## src/rtl/riskow_uart_pkg.sv

```systemverilog
// Shared definitions for the bus-mapped UART transmitter: register offsets,
// STATUS bit layout, transmitter FSM states and a divisor helper.
package riskow_uart_pkg;

    // Word offsets inside the 16-byte register window (address[3:2]).
    localparam logic [1:0] OffData     = 2'd0;
    localparam logic [1:0] OffStatus   = 2'd1;
    localparam logic [1:0] OffDivisor  = 2'd2;
    localparam logic [1:0] OffReserved = 2'd3;

    // STATUS register layout.
    localparam int unsigned StatusFullBit     = 0;
    localparam int unsigned StatusEmptyBit    = 1;
    localparam int unsigned StatusBusyBit     = 2;
    localparam int unsigned StatusOverflowBit = 3;
    localparam int unsigned StatusCountLsb    = 8;
    localparam int unsigned StatusCountWidth  = 4;

    // Transmitter frame states.
    typedef enum logic [1:0] {
        StIdle  = 2'd0,
        StStart = 2'd1,
        StData  = 2'd2,
        StStop  = 2'd3
    } txState_e;

    // A programmed divisor of 0 would give a zero-length bit; treat it as 1.
    function automatic logic [15:0] effDivisor(input logic [15:0] divisor);
        return (divisor == 16'd0) ? 16'd1 : divisor;
    endfunction

endpackage

```

## src/rtl/uart_fifo.sv

```systemverilog
// Single-clock synchronous FIFO holding bytes waiting to be transmitted.
// A push while full is accepted only when a pop happens in the same cycle.
module uart_fifo #(
    parameter int unsigned Depth = 8,
    parameter int unsigned Width = 8
) (
    input  logic                     clk_i,
    input  logic                     reset_i,
    input  logic                     push_i,
    input  logic [Width-1:0]         wdata_i,
    input  logic                     pop_i,
    output logic [Width-1:0]         rdata_o,
    output logic                     full_o,
    output logic                     empty_o,
    output logic [$clog2(Depth):0]   count_o
);

    localparam int unsigned AW = $clog2(Depth);
    localparam logic [AW:0] DepthCnt = (AW + 1)'(Depth);

    logic [Width-1:0] mem [Depth];
    logic [AW-1:0]    wrPtrQ, wrPtrD;
    logic [AW-1:0]    rdPtrQ, rdPtrD;
    logic [AW:0]      countQ, countD;
    logic             doPush, doPop;

    assign full_o  = (countQ == DepthCnt);
    assign empty_o = (countQ == '0);
    assign count_o = countQ;
    assign rdata_o = mem[rdPtrQ];

    // Pop only real entries; push when there is room or a slot frees this cycle.
    assign doPop  = pop_i && !empty_o;
    assign doPush = push_i && (!full_o || doPop);

    // Next-state for pointers and occupancy.
    always_comb begin
        wrPtrD = wrPtrQ;
        rdPtrD = rdPtrQ;
        countD = countQ;
        if (doPush) begin
            wrPtrD = wrPtrQ + AW'(1);
        end
        if (doPop) begin
            rdPtrD = rdPtrQ + AW'(1);
        end
        unique case ({doPush, doPop})
            2'b10:   countD = countQ + (AW + 1)'(1);
            2'b01:   countD = countQ - (AW + 1)'(1);
            default: countD = countQ;
        endcase
    end

    // Pointer and occupancy registers.
    always_ff @(posedge clk_i) begin
        if (reset_i) begin
            wrPtrQ <= '0;
            rdPtrQ <= '0;
            countQ <= '0;
        end else begin
            wrPtrQ <= wrPtrD;
            rdPtrQ <= rdPtrD;
            countQ <= countD;
        end
    end

    // Storage array; contents need no reset because occupancy gates reads.
    always_ff @(posedge clk_i) begin
        if (doPush) begin
            mem[wrPtrQ] <= wdata_i;
        end
    end

endmodule

```

## src/rtl/bus_uart_tx.sv

```systemverilog
// Memory-mapped 8N1 UART transmitter with a byte FIFO, a programmable bit
// divisor and a sticky overflow flag. Register reads are combinational and
// return 0 when the window is not addressed, so dataOut can be OR-ed on the bus.
module bus_uart_tx
    import riskow_uart_pkg::*;
#(
    parameter logic [31:0] BASE_ADDR    = 32'hF000_0000,
    parameter logic [15:0] CLKS_PER_BIT = 16'd104,
    parameter int unsigned FIFO_DEPTH   = 8
) (
    input  logic        clk,
    input  logic        reset,
    input  logic [31:0] address,
    input  logic [31:0] dataIn,
    input  logic        busWriteEnable,
    output logic [31:0] dataOut,
    output logic        tx
);

    localparam int unsigned CntW = $clog2(FIFO_DEPTH) + 1;

    // Bus decode
    logic       selected;
    logic [1:0] offset;
    logic       wrActive;
    logic       wrFire;
    logic       dataWr, statusWr, divisorWr;

    // Write-edge history: a held write only acts in its first cycle.
    logic       prevWrQ;
    logic [1:0] prevOffQ;

    // Registers
    logic [15:0] divisorQ;
    logic        overflowQ, overflowD;

    // FIFO interface
    logic            fifoPop;
    logic            fifoFull, fifoEmpty;
    logic [7:0]      fifoRdata;
    logic [CntW-1:0] fifoCount;

    // Transmitter state
    txState_e    stateQ, stateD;
    logic [15:0] baudCntQ, baudCntD;
    logic [15:0] bitLenQ, bitLenD;
    logic [2:0]  bitCntQ, bitCntD;
    logic [7:0]  shiftQ, shiftD;
    logic        txQ, txD;
    logic        bitEnd;

    logic [31:0] statusWord;
    logic        unusedBits;

    assign unusedBits = ^{dataIn[31:16], address[1:0]};

    assign selected  = (address[31:4] == BASE_ADDR[31:4]);
    assign offset    = address[3:2];
    assign wrActive  = selected && busWriteEnable;
    assign wrFire    = wrActive && !(prevWrQ && (prevOffQ == offset));
    assign dataWr    = wrFire && (offset == OffData);
    assign statusWr  = wrFire && (offset == OffStatus);
    assign divisorWr = wrFire && (offset == OffDivisor);

    uart_fifo #(
        .Depth (FIFO_DEPTH),
        .Width (8)
    ) u_fifo (
        .clk_i   (clk),
        .reset_i (reset),
        .push_i  (dataWr),
        .wdata_i (dataIn[7:0]),
        .pop_i   (fifoPop),
        .rdata_o (fifoRdata),
        .full_o  (fifoFull),
        .empty_o (fifoEmpty),
        .count_o (fifoCount)
    );

    // Remember the previous cycle's selected write for edge qualification.
    always_ff @(posedge clk) begin
        if (reset) begin
            prevWrQ  <= 1'b0;
            prevOffQ <= 2'd0;
        end else begin
            prevWrQ  <= wrActive;
            prevOffQ <= offset;
        end
    end

    // Divisor register; only the low half-word is stored.
    always_ff @(posedge clk) begin
        if (reset) begin
            divisorQ <= CLKS_PER_BIT;
        end else if (divisorWr) begin
            divisorQ <= dataIn[15:0];
        end
    end

    // Sticky overflow: set on a dropped byte, cleared by writing 1 to its bit.
    always_comb begin
        overflowD = overflowQ;
        if (statusWr && dataIn[StatusOverflowBit]) begin
            overflowD = 1'b0;
        end else if (dataWr && fifoFull && !fifoPop) begin
            overflowD = 1'b1;
        end
    end

    // Overflow flag register.
    always_ff @(posedge clk) begin
        if (reset) begin
            overflowQ <= 1'b0;
        end else begin
            overflowQ <= overflowD;
        end
    end

    assign bitEnd = (baudCntQ == (bitLenQ - 16'd1));

    // Frame sequencing: next state, counters, FIFO pop and next line level.
    // The line level is registered, so tx trails the state by one cycle.
    always_comb begin
        stateD   = stateQ;
        baudCntD = baudCntQ;
        bitLenD  = bitLenQ;
        bitCntD  = bitCntQ;
        shiftD   = shiftQ;
        fifoPop  = 1'b0;
        txD      = 1'b1;
        unique case (stateQ)
            StIdle: begin
                if (!fifoEmpty) begin
                    fifoPop  = 1'b1;
                    shiftD   = fifoRdata;
                    bitLenD  = effDivisor(divisorQ);
                    baudCntD = 16'd0;
                    bitCntD  = 3'd0;
                    stateD   = StStart;
                end
            end
            StStart: begin
                txD = 1'b0;
                if (bitEnd) begin
                    baudCntD = 16'd0;
                    bitCntD  = 3'd0;
                    stateD   = StData;
                end else begin
                    baudCntD = baudCntQ + 16'd1;
                end
            end
            StData: begin
                txD = shiftQ[0];
                if (bitEnd) begin
                    baudCntD = 16'd0;
                    shiftD   = {1'b0, shiftQ[7:1]};
                    if (bitCntQ == 3'd7) begin
                        bitCntD = 3'd0;
                        stateD  = StStop;
                    end else begin
                        bitCntD = bitCntQ + 3'd1;
                    end
                end else begin
                    baudCntD = baudCntQ + 16'd1;
                end
            end
            StStop: begin
                txD = 1'b1;
                if (bitEnd) begin
                    baudCntD = 16'd0;
                    if (!fifoEmpty) begin
                        // Chain straight into the next frame without an idle bit.
                        fifoPop = 1'b1;
                        shiftD  = fifoRdata;
                        bitLenD = effDivisor(divisorQ);
                        stateD  = StStart;
                    end else begin
                        stateD = StIdle;
                    end
                end else begin
                    baudCntD = baudCntQ + 16'd1;
                end
            end
            default: begin
                stateD = StIdle;
            end
        endcase
    end

    // Transmitter state registers and glitch-free line driver.
    always_ff @(posedge clk) begin
        if (reset) begin
            stateQ   <= StIdle;
            baudCntQ <= 16'd0;
            bitLenQ  <= effDivisor(CLKS_PER_BIT);
            bitCntQ  <= 3'd0;
            shiftQ   <= 8'd0;
            txQ      <= 1'b1;
        end else begin
            stateQ   <= stateD;
            baudCntQ <= baudCntD;
            bitLenQ  <= bitLenD;
            bitCntQ  <= bitCntD;
            shiftQ   <= shiftD;
            txQ      <= txD;
        end
    end

    assign tx = txQ;

    // Assemble STATUS from live state.
    always_comb begin
        statusWord                    = 32'd0;
        statusWord[StatusFullBit]     = fifoFull;
        statusWord[StatusEmptyBit]    = fifoEmpty;
        statusWord[StatusBusyBit]     = (stateQ != StIdle);
        statusWord[StatusOverflowBit] = overflowQ;
        statusWord[StatusCountLsb +: StatusCountWidth] = StatusCountWidth'(fifoCount);
    end

    // Zero-latency read mux; idle bus contributes 0.
    always_comb begin
        dataOut = 32'd0;
        if (selected) begin
            unique case (offset)
                OffData:     dataOut = 32'd0;
                OffStatus:   dataOut = statusWord;
                OffDivisor:  dataOut = {16'd0, divisorQ};
                OffReserved: dataOut = 32'd0;
                default:     dataOut = 32'd0;
            endcase
        end
    end

endmodule

```

## config.mk

```make
export PLATFORM = ihp-sg13g2
export DESIGN_NAME = bus_uart_tx
export DESIGN_NICKNAME = d
export VERILOG_FILES = /design/src/rtl/riskow_uart_pkg.sv /design/src/rtl/uart_fifo.sv /design/src/rtl/bus_uart_tx.sv
export SDC_FILE = /design/constraint.sdc
export NUM_CORES = 1
export LEC_CHECK = 0
export BUFFER_PORTS_ARGS = -buffer_cell sg13g2_buf_4
export CELL_PAD_IN_SITES_DETAIL_PLACEMENT = 1
export CELL_PAD_IN_SITES_GLOBAL_PLACEMENT = 1
export CORE_UTILIZATION = 40
export DETAILED_ROUTE_END_ITERATION = 7
export GPL_TIMING_DRIVEN = 0
export MAX_ROUTING_LAYER = Metal4
export PLACE_DENSITY = 0.84
export SYNTH_ARGS = -nofsm -noshare
export SYNTH_HDL_FRONTEND = slang
export SYNTH_SLANG_ARGS = --single-unit
```

## constraint.sdc

```tcl
create_clock -name clk -period 1.75 [get_ports clk]
set_input_delay 0.0875 -clock clk [delete_from_list [all_inputs] [get_ports clk]]
set_output_delay 0.0875 -clock clk [all_outputs]
set_load 0.1 [all_outputs]
```

==> results of run 1 <==
[per-layer routing]
layer / GRT usage / wire length, µm / share of wire
Metal2: 0.234 / 19600 / 0.57
Metal3: 0.129 / 13700 / 0.40
Metal4: 0.00252 / 1100 / 0.032
Metal5: - / 0 / 0
[worst paths after layout]
| check | from | to | slack (ns) | depth (start not counted) |
|---|---|---|---|---|
| max | bitLenQ[1]$_SDFFE_PP0P_ | baudCntQ[9]$_SDFFE_PP0P_ | -0.36 | 15 |
| min | reset | shiftQ[1]$_SDFFE_PP0P_ | 0.09 | 3 |
| max reg2reg | bitLenQ[1]$_SDFFE_PP0P_ | baudCntQ[9]$_SDFFE_PP0P_ | -0.36 | 15 |
| min reg2reg | shiftQ[0]$_SDFFE_PP0P_ | shiftQ[0]$_SDFFE_PP0P_ | 0.31 | 2 |
[metrics by stage]
step           area [µm²]  std cells  worst slack [ns]  hold WS (ns)  utilization
2_1_floorplan       15400        919           -0.0183         0.178            -
3_3_place_gp        16200        975            -0.411         0.259        0.465
3_5_place_dp        16500       1008            -0.684         0.262        0.472
4_1_cts             19200       1123            -0.236        0.0915        0.550
5_1_grt             19400       1149            -0.482         0.115        0.556
6_report            19400       1149            -0.359        0.0930        0.556
[cell type report]
type,count,area [µm²]
sequential,143,7020
buffer,77,904
clock buffer,49,1500
fill,2229,15500
timing repair buffer,169,2200
multi-input combinational,515,6450
inverter,22,120
clock inverter,15,81.6
tie,159,1150
[worst max-delay path, cell delays in order (launching register included)]
cell	delay [ns]
dfrbpq_2	0.19
nor3_2	0.19
buf_2	0.13
buf_2	0.07
xnor2_1	0.08
a221oi_1	0.09
or4_2	0.27
buf_1	0.10
nor3_2	0.11
buf_2	0.11
nand2_2	0.08
o21ai_1	0.19
buf_2	0.17
buf_8	0.10
buf_16	0.08
nor2_2	0.02
[power breakdown]
| part | internal, mW | switching [mW] | total (mW) |
|---|---|---|---|
| registers | 4.54 | 0.0299 | 4.57 |
| clock network | 2.74 | 1.24 | 3.98 |
| logic | 1.09 | 0.869 | 1.96 |
| total | 8.36 | 2.14 | 10.5 |
[cell usage in the layout, fill, tap and decap left out, types with 7 or more instances in the layout]
cell	synthesis	final
a21o_1	11	11
a21oi_1	36	24
a21oi_2	0	12
a221oi_1	10	10
a22oi_1	10	10
and2_1	22	22
buf_1	49	111
buf_16	0	22
buf_2	3	17
buf_4	20	70
buf_8	8	56
dfrbpq_1	143	136
dfrbpq_2	0	7
dlygate4sd3_1	0	19
inv_1	22	37
mux2_1	87	87
mux2_2	9	9
mux4_1	16	16
nand2_1	54	54
nand2b_1	15	15
nand3_1	30	30
nand4_1	11	11
nor2_1	56	39
nor2_2	1	18
nor2b_1	29	28
nor3_1	17	15
nor4_1	12	10
o21ai_1	24	24
or2_1	11	11
tiehi	1	143
tielo	1	16
xnor2_1	19	19
xor2_1	13	13
[timing repair]
item	4_1_cts	5_1_grt
setup buffers	37	30
pin swaps	50	34
hold buffers	19	0
setup endpoints to repair	123	139
endpoints found under the hold margin	20	0
gates resized for setup	82	21
[logic make-up after synthesis]
| family | share of synthesized area |
|---|---|
| compound gates | 0.0656 |
| xor+xnor | 0.0325 |
| buf+inv | 0.0687 |
| flops | 0.490 |
| mux | 0.166 |
| other cells | 0.00102 |
| simple gates | 0.176 |
[registers in the layout, indices dropped and copies added, names as in the netlist, named ones only]
register / flops
bitLenQ: 16
u_fifo.count_o: 4
prevWrQ: 1
bitCntQ: 3
u_fifo.rdPtrQ: 3
prevOffQ: 2
overflowQ: 1
tx: 1
shiftQ: 8
divisorQ: 16
baudCntQ: 16
stateQ: 2
u_fifo.wrPtrQ: 3
u_fifo.mem: 64
==> flow_metrics.env, run 1 <==
export IMPL_synth_common_cells="dfrbpq_1 (143), mux2_1 (87), nor2_1 (56)"
export IMPL_ys_warnings_count=1
export IMPL_cts_buffers=49
export IMPL_wirelength_um=34400
export IMPL_critPathLaunchType="register"
export IMPL_yosys_cell_count_top_type="dfrbpq_1"
export IMPL_drive_gt1_frac=0.196
export IMPL_synth_top_area_frac=0.490
export IMPL_rows=49
export IMPL_slew_headroom=0.833
export IMPL_first_global_vias=7010
export IMPL_globalRoute_totalOverflow=0
export IMPL_yosys_top_cells_area="dfrbpq_1 (49%), mux2_1 (11%), mux4_1 (4.3%)"
export IMPL_areaGrowthSynthToFinish_pct=36.0
export IMPL_critPathMaxFanout=8
export IMPL_worstHoldPathType="input port to register"
export IMPL_synth_seq_area_share=0.490
export IMPL_antenna_found_initial=0
export IMPL_worstMarginPinSlew_ns=0.420
export IMPL_clockBufferDepth=3
export IMPL_diodes=0
export IMPL_die_area_um2=50200
export IMPL_viasPerCell=5.79
export IMPL_clock_latency_ns=0.38
export IMPL_fin_worst_skew_ns=0.0199
export IMPL_nets=1203
export IMPL_syn_inst=762
export IMPL_hold_viol_final=0
export IMPL_vias=6648
export IMPL_fin_crit_sh=1.21
export IMPL_worstPathRequired_ns=2.00
export IMPL_cts_tree="done"
export IMPL_die_h_um=224
export IMPL_fmax_mhz=474
export IMPL_synthDistinctLibCells=40
export IMPL_grtUsageTotal=0.122
export IMPL_end_kind="register"
export IMPL_power_mw=10.5
export IMPL_max_vdd_ir_drop_v=0.0150
export IMPL_synth_ff_latch_count=143
export IMPL_slew_violations=0
export IMPL_antenna_left=0
export IMPL_violations="fanout limit, setup timing"
export IMPL_grt_pass1_wl_um=51700
export IMPL_worst_endpoint_arrival_ns=2.36
export IMPL_clock_sinks=143
export IMPL_grt_max_degree=17
export IMPL_fin_crit_ns=2.11
export IMPL_tns_ns=-27.68
export IMPL_leakagePower_nw=992
export IMPL_syn_area_um2=14300
export IMPL_route_detailed_drc=0
export IMPL_place_congestion=0.667
export IMPL_clock_tree_root_cell="buf_8"
export IMPL_setup_viol=123
export IMPL_portBuffers=56
export IMPL_core_area_um2=34900
export IMPL_p_per_area_nw_per_um2=540
export IMPL_rsz0062_at_grt="true"
export IMPL_hpwlAfterDp_um=22400
export IMPL_syn_area_per_cell_um2=18.7
export IMPL_clkSlewWorstSetupHoldPaths_ns=0.03
export IMPL_drtIter0Drc=337
export IMPL_status="finished with violations"
export IMPL_firstDrtPassIters=4
export IMPL_io_pins=100
export IMPL_yosysTopAreaCell="dfrbpq_1"
export IMPL_synth_ff_type="dfrbpq_1"
export IMPL_routedWlPerCell_um=29.9
export IMPL_fin_ws_ns=-0.359
export IMPL_htree_num_levels=5
export IMPL_die_x_um=224
export IMPL_drv_fanout=1
export IMPL_maxCapViolCount=0
export IMPL_initial_core_util=0.409
export IMPL_n_tap_cell=0
export IMPL_worstSetupPathType="register to register"
Note: power is estimated with default switching activity, not from simulation.
==> inputs of run 2 (changes only) <==
- SKIP_CTS_REPAIR_TIMING: not set -> 1
==> flow_metrics.env, run 2 (synthesized netlist as in run 1, its figures left out) <==
export IMPL_hpwlAfterDp_um=22400
export IMPL_clkSlewWorstSetupHoldPaths_ns=0.03
export IMPL_r2r_end="bitLenQ[11]$_SDFFE_PP0P_"
export IMPL_hold_depth=3
export IMPL_globalRoute_totalOverflow=0
export IMPL_clock_sinks=143
export IMPL_fmax_mhz=475
export IMPL_fin_crit_sh=1.20
export IMPL_clock_latency_ns=0.38
export IMPL_initial_core_util=0.409
export IMPL_status="finished with violations"
export IMPL_die_h_um=224
export IMPL_maxCapViolCount=0
export IMPL_routedWlPerCell_um=29.5
export IMPL_grt_max_degree=17
export IMPL_diodes=0
export IMPL_worstPathRequired_ns=1.97
export IMPL_leakagePower_nw=994
export IMPL_die_x_um=224
export IMPL_grt_pass1_wl_um=48100
export IMPL_holdPathEnd="u_fifo.count_o[0]$_SDFFE_PP0P_"
export IMPL_final_cell_mix="tiehi (143), dfrbpq_1 (137), buf_1 (110)"
export IMPL_max_vdd_ir_drop_v=0.0202
export IMPL_fin_ws_ns=-0.357
export IMPL_rows=49
export IMPL_drv_fanout=1
export IMPL_rsz0062_at_grt="true"
export IMPL_areaGrowthSynthToFinish_pct=36.2
export IMPL_fin_worst_skew_ns=0.0176
export IMPL_end_kind="register"
export IMPL_cts_tree="done"
export IMPL_place_congestion=0.667
export IMPL_firstDrtPassIters=4
export IMPL_drtIter0Drc=327
export IMPL_viasPerCell=5.84
export IMPL_core_area_um2=34900
export IMPL_final_common_cell="tiehi"
export IMPL_largest_reg_flops=64
export IMPL_n_tap_cell=0
export IMPL_critPathLaunchType="register"
export IMPL_fin_crit_ns=2.11
export IMPL_violations="fanout limit, setup timing"
export IMPL_hold_path_startpoint="reset"
export IMPL_worstSetupPathType="register to register"
export IMPL_clock_tree_root_cell="buf_8"
export IMPL_antenna_found_initial=0
export IMPL_setup_viol=123
export IMPL_r2r_cells=15
export IMPL_hold_viol_final=0
export IMPL_cts_buffers=49
export IMPL_vias=6701
export IMPL_rrSetupSlack_ns=-0.36
export IMPL_worstHoldPathType="input port to register"
export IMPL_r2r_start="bitLenQ[5]$_SDFFE_PP1P_"
export IMPL_finalInstanceArea_um2=19500
export IMPL_slew_headroom=0.839
export IMPL_slew_violations=0
export IMPL_grtUsageTotal=0.113
export IMPL_critPathMaxFanout=8
export IMPL_p_per_area_nw_per_um2=549
export IMPL_postPlaceCellArea_um2=16500
export IMPL_clockBufferDepth=3
export IMPL_antenna_left=0
export IMPL_nets=1202
export IMPL_worstMarginPinSlew_ns=0.404
export IMPL_drive_gt1_frac=0.197
export IMPL_top_register="u_fifo.mem"
export IMPL_tns_ns=-34.35
export IMPL_first_global_vias=6659
export IMPL_route_detailed_drc=0
export IMPL_htree_num_levels=5
export IMPL_die_area_um2=50200
export IMPL_fill_cells=2211
export IMPL_io_pins=100
export IMPL_portBuffers=56
export IMPL_worst_endpoint_arrival_ns=2.33
export IMPL_wirelength_um=33900
## run 2: per-layer routing
layer / track usage / wire [µm] / up-vias
Metal1: - / - / 3365
Metal2: 0.214 / 19000 / 3175
Metal3: 0.123 / 13800 / 161
Metal4: 0.000174 / 1050 / 0
Metal5: - / 0 / -
## run 2: area by class of cell
class	count	area [µm²]	share of cell area
Clock inverter	15	81.6	0.00420
Sequential cell	143	7020	0.361
Clock buffer	49	1500	0.0773
Multi-Input combinational cell	515	6460	0.332
Inverter	22	120	0.00616
Tie cell	159	1150	0.0593
Timing Repair Buffer	166	2140	0.110
Buffer	79	983	0.0506
## run 2: critical path: stages (launching register included)
cell and delay, ns:
dfrbpq_2 0.20, nor4_2 0.25, nand4_1 0.16, buf_2 0.12
nor4_2 0.13, a221oi_1 0.07, buf_2 0.12, nor3_2 0.12
buf_2 0.12, a21oi_2 0.08, buf_8 0.10, buf_8 0.08
buf_16 0.07, buf_16 0.08, mux2_1 0.14, nor2b_1 0.13
## run 2: per-stage QoR
stage	hold slack (ns)	utilization	cells	setup WS [ns]	power, mW
final	0.0853	0.557	1148	-0.357	10.7
after global routing	0.0819	0.557	1148	-0.471	11.0
after CTS	-0.144	0.517	1072	-0.710	10.0
after detailed placement	0.262	0.472	1008	-0.684	6.09
after global placement	0.259	0.465	975	-0.411	6.02
after floorplan	0.178	-	919	-0.0183	5.75
## run 2: how the worst max path moves through the flow
| stage | startpoint | to | slack [ns] | cells after the start |
|---|---|---|---|---|
| 2_1_floorplan | bitLenQ[5]$_SDFFE_PP1P_ | u_fifo.mem[0][3]$_DFFE_PP_ | -0.02 | 11 |
| 3_3_place_gp | bitLenQ[0]$_SDFFE_PP0P_ | u_fifo.mem[2][2]$_DFFE_PP_ | -0.41 | 10 |
| 3_5_place_dp | bitLenQ[0]$_SDFFE_PP0P_ | overflowQ$_SDFFE_PP0P_ | -0.68 | 11 |
| 4_1_cts | bitLenQ[0]$_SDFFE_PP0P_ | overflowQ$_SDFFE_PP0P_ | -0.71 | 11 |
| 5_1_grt | bitLenQ[6]$_SDFFE_PP1P_ | baudCntQ[10]$_SDFFE_PP0P_ | -0.47 | 16 |
| 6_report | bitLenQ[5]$_SDFFE_PP1P_ | bitLenQ[11]$_SDFFE_PP0P_ | -0.36 | 15 |
## run 2: report_power, final
group          internal, mW  switching, mW  total (mW)
Combinational          1.25          0.888        2.13
Clock                  2.73           1.24        3.97
Sequential             4.54         0.0294        4.56
Total                  8.52           2.15        10.7
==> inputs of run 3 (changes only) <==
- HOLD_SLACK_MARGIN: not set -> 0.12
- RECOVER_POWER: not set -> 25
==> flow_metrics.env, run 3 (synthesized netlist as in run 1, its figures left out) <==
export IMPL_fin_worst_skew_ns=0.0212
export IMPL_comb_power_share=0.200
export IMPL_die_x_um=224
export IMPL_drv_fanout=1
export IMPL_end_kind="register"
export IMPL_r2r_start="bitLenQ[5]$_SDFFE_PP1P_"
export IMPL_slowest_stage="nor4_2"
export IMPL_clock_sinks=143
export IMPL_cts_buffers=49
export IMPL_drtIter0Drc=364
export IMPL_hold_path_startpoint="address[2]"
export IMPL_fin_crit_sh=1.20
export IMPL_final_cell_mix="tiehi (143), dfrbpq_1 (137), buf_1 (112)"
export IMPL_antenna_left=0
export IMPL_hold_viol_final=0
export IMPL_slowest_delay_ns=0.25
export IMPL_rrSetupSlack_ns=-0.35
export IMPL_fin_cells=1149
export IMPL_final_common_cell="tiehi"
export IMPL_grt_max_degree=17
export IMPL_postPlaceCellArea_um2=16500
export IMPL_diodes=0
export IMPL_firstDrtPassIters=4
export IMPL_place_inst=1008
export IMPL_globalRoute_totalOverflow=0
export IMPL_critPathMaxFanout=5
export IMPL_r2r_end="u_fifo.wrPtrQ[2]$_SDFFE_PP0P_"
export IMPL_clock_tree_root_cell="buf_8"
export IMPL_violations="fanout limit, setup timing"
export IMPL_htree_num_levels=5
export IMPL_portBuffers=56
export IMPL_io_pins=100
export IMPL_path_cells="nor4_2 -> nand4_1 -> buf_2 -> nor4_2 -> a221oi_1 -> buf_2 -> nor3_2 -> buf_2 -> buf_1 -> nand3_1 -> buf_2 -> buf_1 -> buf_2 -> a21oi_2 -> mux2_1"
export IMPL_clockBufferDepth=3
export IMPL_initial_core_util=0.409
export IMPL_clock_latency_ns=0.38
export IMPL_wirelength_um=33900
export IMPL_route_detailed_drc=0
export IMPL_rows=49
export IMPL_hpwlAfterDp_um=22400
export IMPL_p_int_mw=8.51
export IMPL_routedWlPerCell_um=29.5
export IMPL_areaGrowthSynthToFinish_pct=36.1
export IMPL_fin_ws_ns=-0.348
export IMPL_crit_top_cell="buf_2"
export IMPL_finalInstanceArea_um2=19400
export IMPL_fmax_mhz=477
export IMPL_vias=6682
export IMPL_grt_pass1_wl_um=48100
export IMPL_cts_tree="done"
export IMPL_largest_reg_flops=64
export IMPL_die_h_um=224
export IMPL_n_tap_cell=0
export IMPL_p_sw_mw=2.15
export IMPL_place_congestion=0.667
export IMPL_max_vdd_ir_drop_v=0.0201
export IMPL_maxCapViolCount=0
export IMPL_worstPathRequired_ns=1.99
export IMPL_p_per_area_nw_per_um2=549
export IMPL_nets=1203
export IMPL_viasPerCell=5.82
export IMPL_slew_headroom=0.831
export IMPL_power_frac_clock=0.372
export IMPL_slew_violations=0
export IMPL_grtUsageTotal=0.113
export IMPL_status="finished with violations"
export IMPL_holdPathEnd="u_fifo.count_o[0]$_SDFFE_PP0P_"
export IMPL_critPathLaunchType="register"
export IMPL_drive_gt1_frac=0.194
export IMPL_pwr_share_seq=0.428
export IMPL_leakagePower_nw=994
export IMPL_setup_viol=131
export IMPL_worstMarginPinSlew_ns=0.423
export IMPL_worstHoldPathType="input port to register"
export IMPL_worstSetupPathType="register to register"
export IMPL_hold_depth=6
export IMPL_rsz0062_at_grt="true"
export IMPL_r2r_cells=15
export IMPL_core_area_um2=34900
export IMPL_clkSlewWorstSetupHoldPaths_ns=0.03
export IMPL_top_register="u_fifo.mem"
export IMPL_first_global_vias=6659
export IMPL_antenna_found_initial=0
export IMPL_fin_crit_ns=2.10
export IMPL_netSwitchingFraction=0.202
export IMPL_worst_endpoint_arrival_ns=2.34
export IMPL_die_area_um2=50200
## run 3: cell count changes in the layout (fill, tap and decap cells not counted), sizes merged
cell and change:
buf -1, dlygate4sd2 +1, dlygate4sd3 +1
## run 3: power by group through the flow
stage          clock network, mW  registers, mW  logic, mW
3_3_place_gp                   0           4.60       1.42
3_5_place_dp                   0           4.60       1.49
2_1_floorplan                  0           4.61       1.14
5_1_grt                     4.18           4.57       2.24
6_report                    3.97           4.56       2.13
4_1_cts                     3.97           4.56       1.50
## run 3: routing by layer
layer | routed length, µm | GRT usage
Metal5 | 0 | -
Metal4 | 957 | 0.000174
Metal3 | 13800 | 0.123
Metal2 | 19200 | 0.214
## run 3: through the flow
step	setup TNS (ns)	hold WS [ns]	power, mW	utilization	setup WS [ns]
3_5_place_dp	-55.39	0.262	6.09	0.472	-0.684
6_report	-34.00	0.241	10.7	0.557	-0.348
4_1_cts	-55.45	-0.144	10.0	0.517	-0.710
3_3_place_gp	-41.30	0.259	6.02	0.465	-0.411
2_1_floorplan	-1.07	0.178	5.75	-	-0.0183
5_1_grt	-49.16	0.256	11.0	0.557	-0.471
## run 3: final cells by class
| cell class | count | area, µm² |
|---|---|---|
| Clock buffer | 49 | 1500 |
| Inverter | 22 | 120 |
| Fill cell | 2212 | 15500 |
| Sequential cell | 143 | 7020 |
| Buffer | 79 | 967 |
| Multi-Input combinational cell | 515 | 6460 |
| Timing Repair Buffer | 167 | 2140 |
| Clock inverter | 15 | 81.6 |
| Tie cell | 159 | 1150 |
## run 3: worst max-delay path by stage
stage,slack [ns],start,end
2_1_floorplan,-0.02,bitLenQ[5]$_SDFFE_PP1P_,u_fifo.mem[0][3]$_DFFE_PP_
3_3_place_gp,-0.41,bitLenQ[0]$_SDFFE_PP0P_,u_fifo.mem[2][2]$_DFFE_PP_
3_5_place_dp,-0.68,bitLenQ[0]$_SDFFE_PP0P_,overflowQ$_SDFFE_PP0P_
4_1_cts,-0.71,bitLenQ[0]$_SDFFE_PP0P_,overflowQ$_SDFFE_PP0P_
5_1_grt,-0.47,bitLenQ[6]$_SDFFE_PP1P_,baudCntQ[10]$_SDFFE_PP0P_
6_report,-0.35,bitLenQ[5]$_SDFFE_PP1P_,u_fifo.wrPtrQ[2]$_SDFFE_PP0P_
## run 3: critical path: cells and delay by family (launching register included)
kind            cells  cell delay [ns]
mux                 1             0.17
flops               1             0.20
buf+inv             7             0.72
compound gates      2             0.16
simple gates        5             0.74
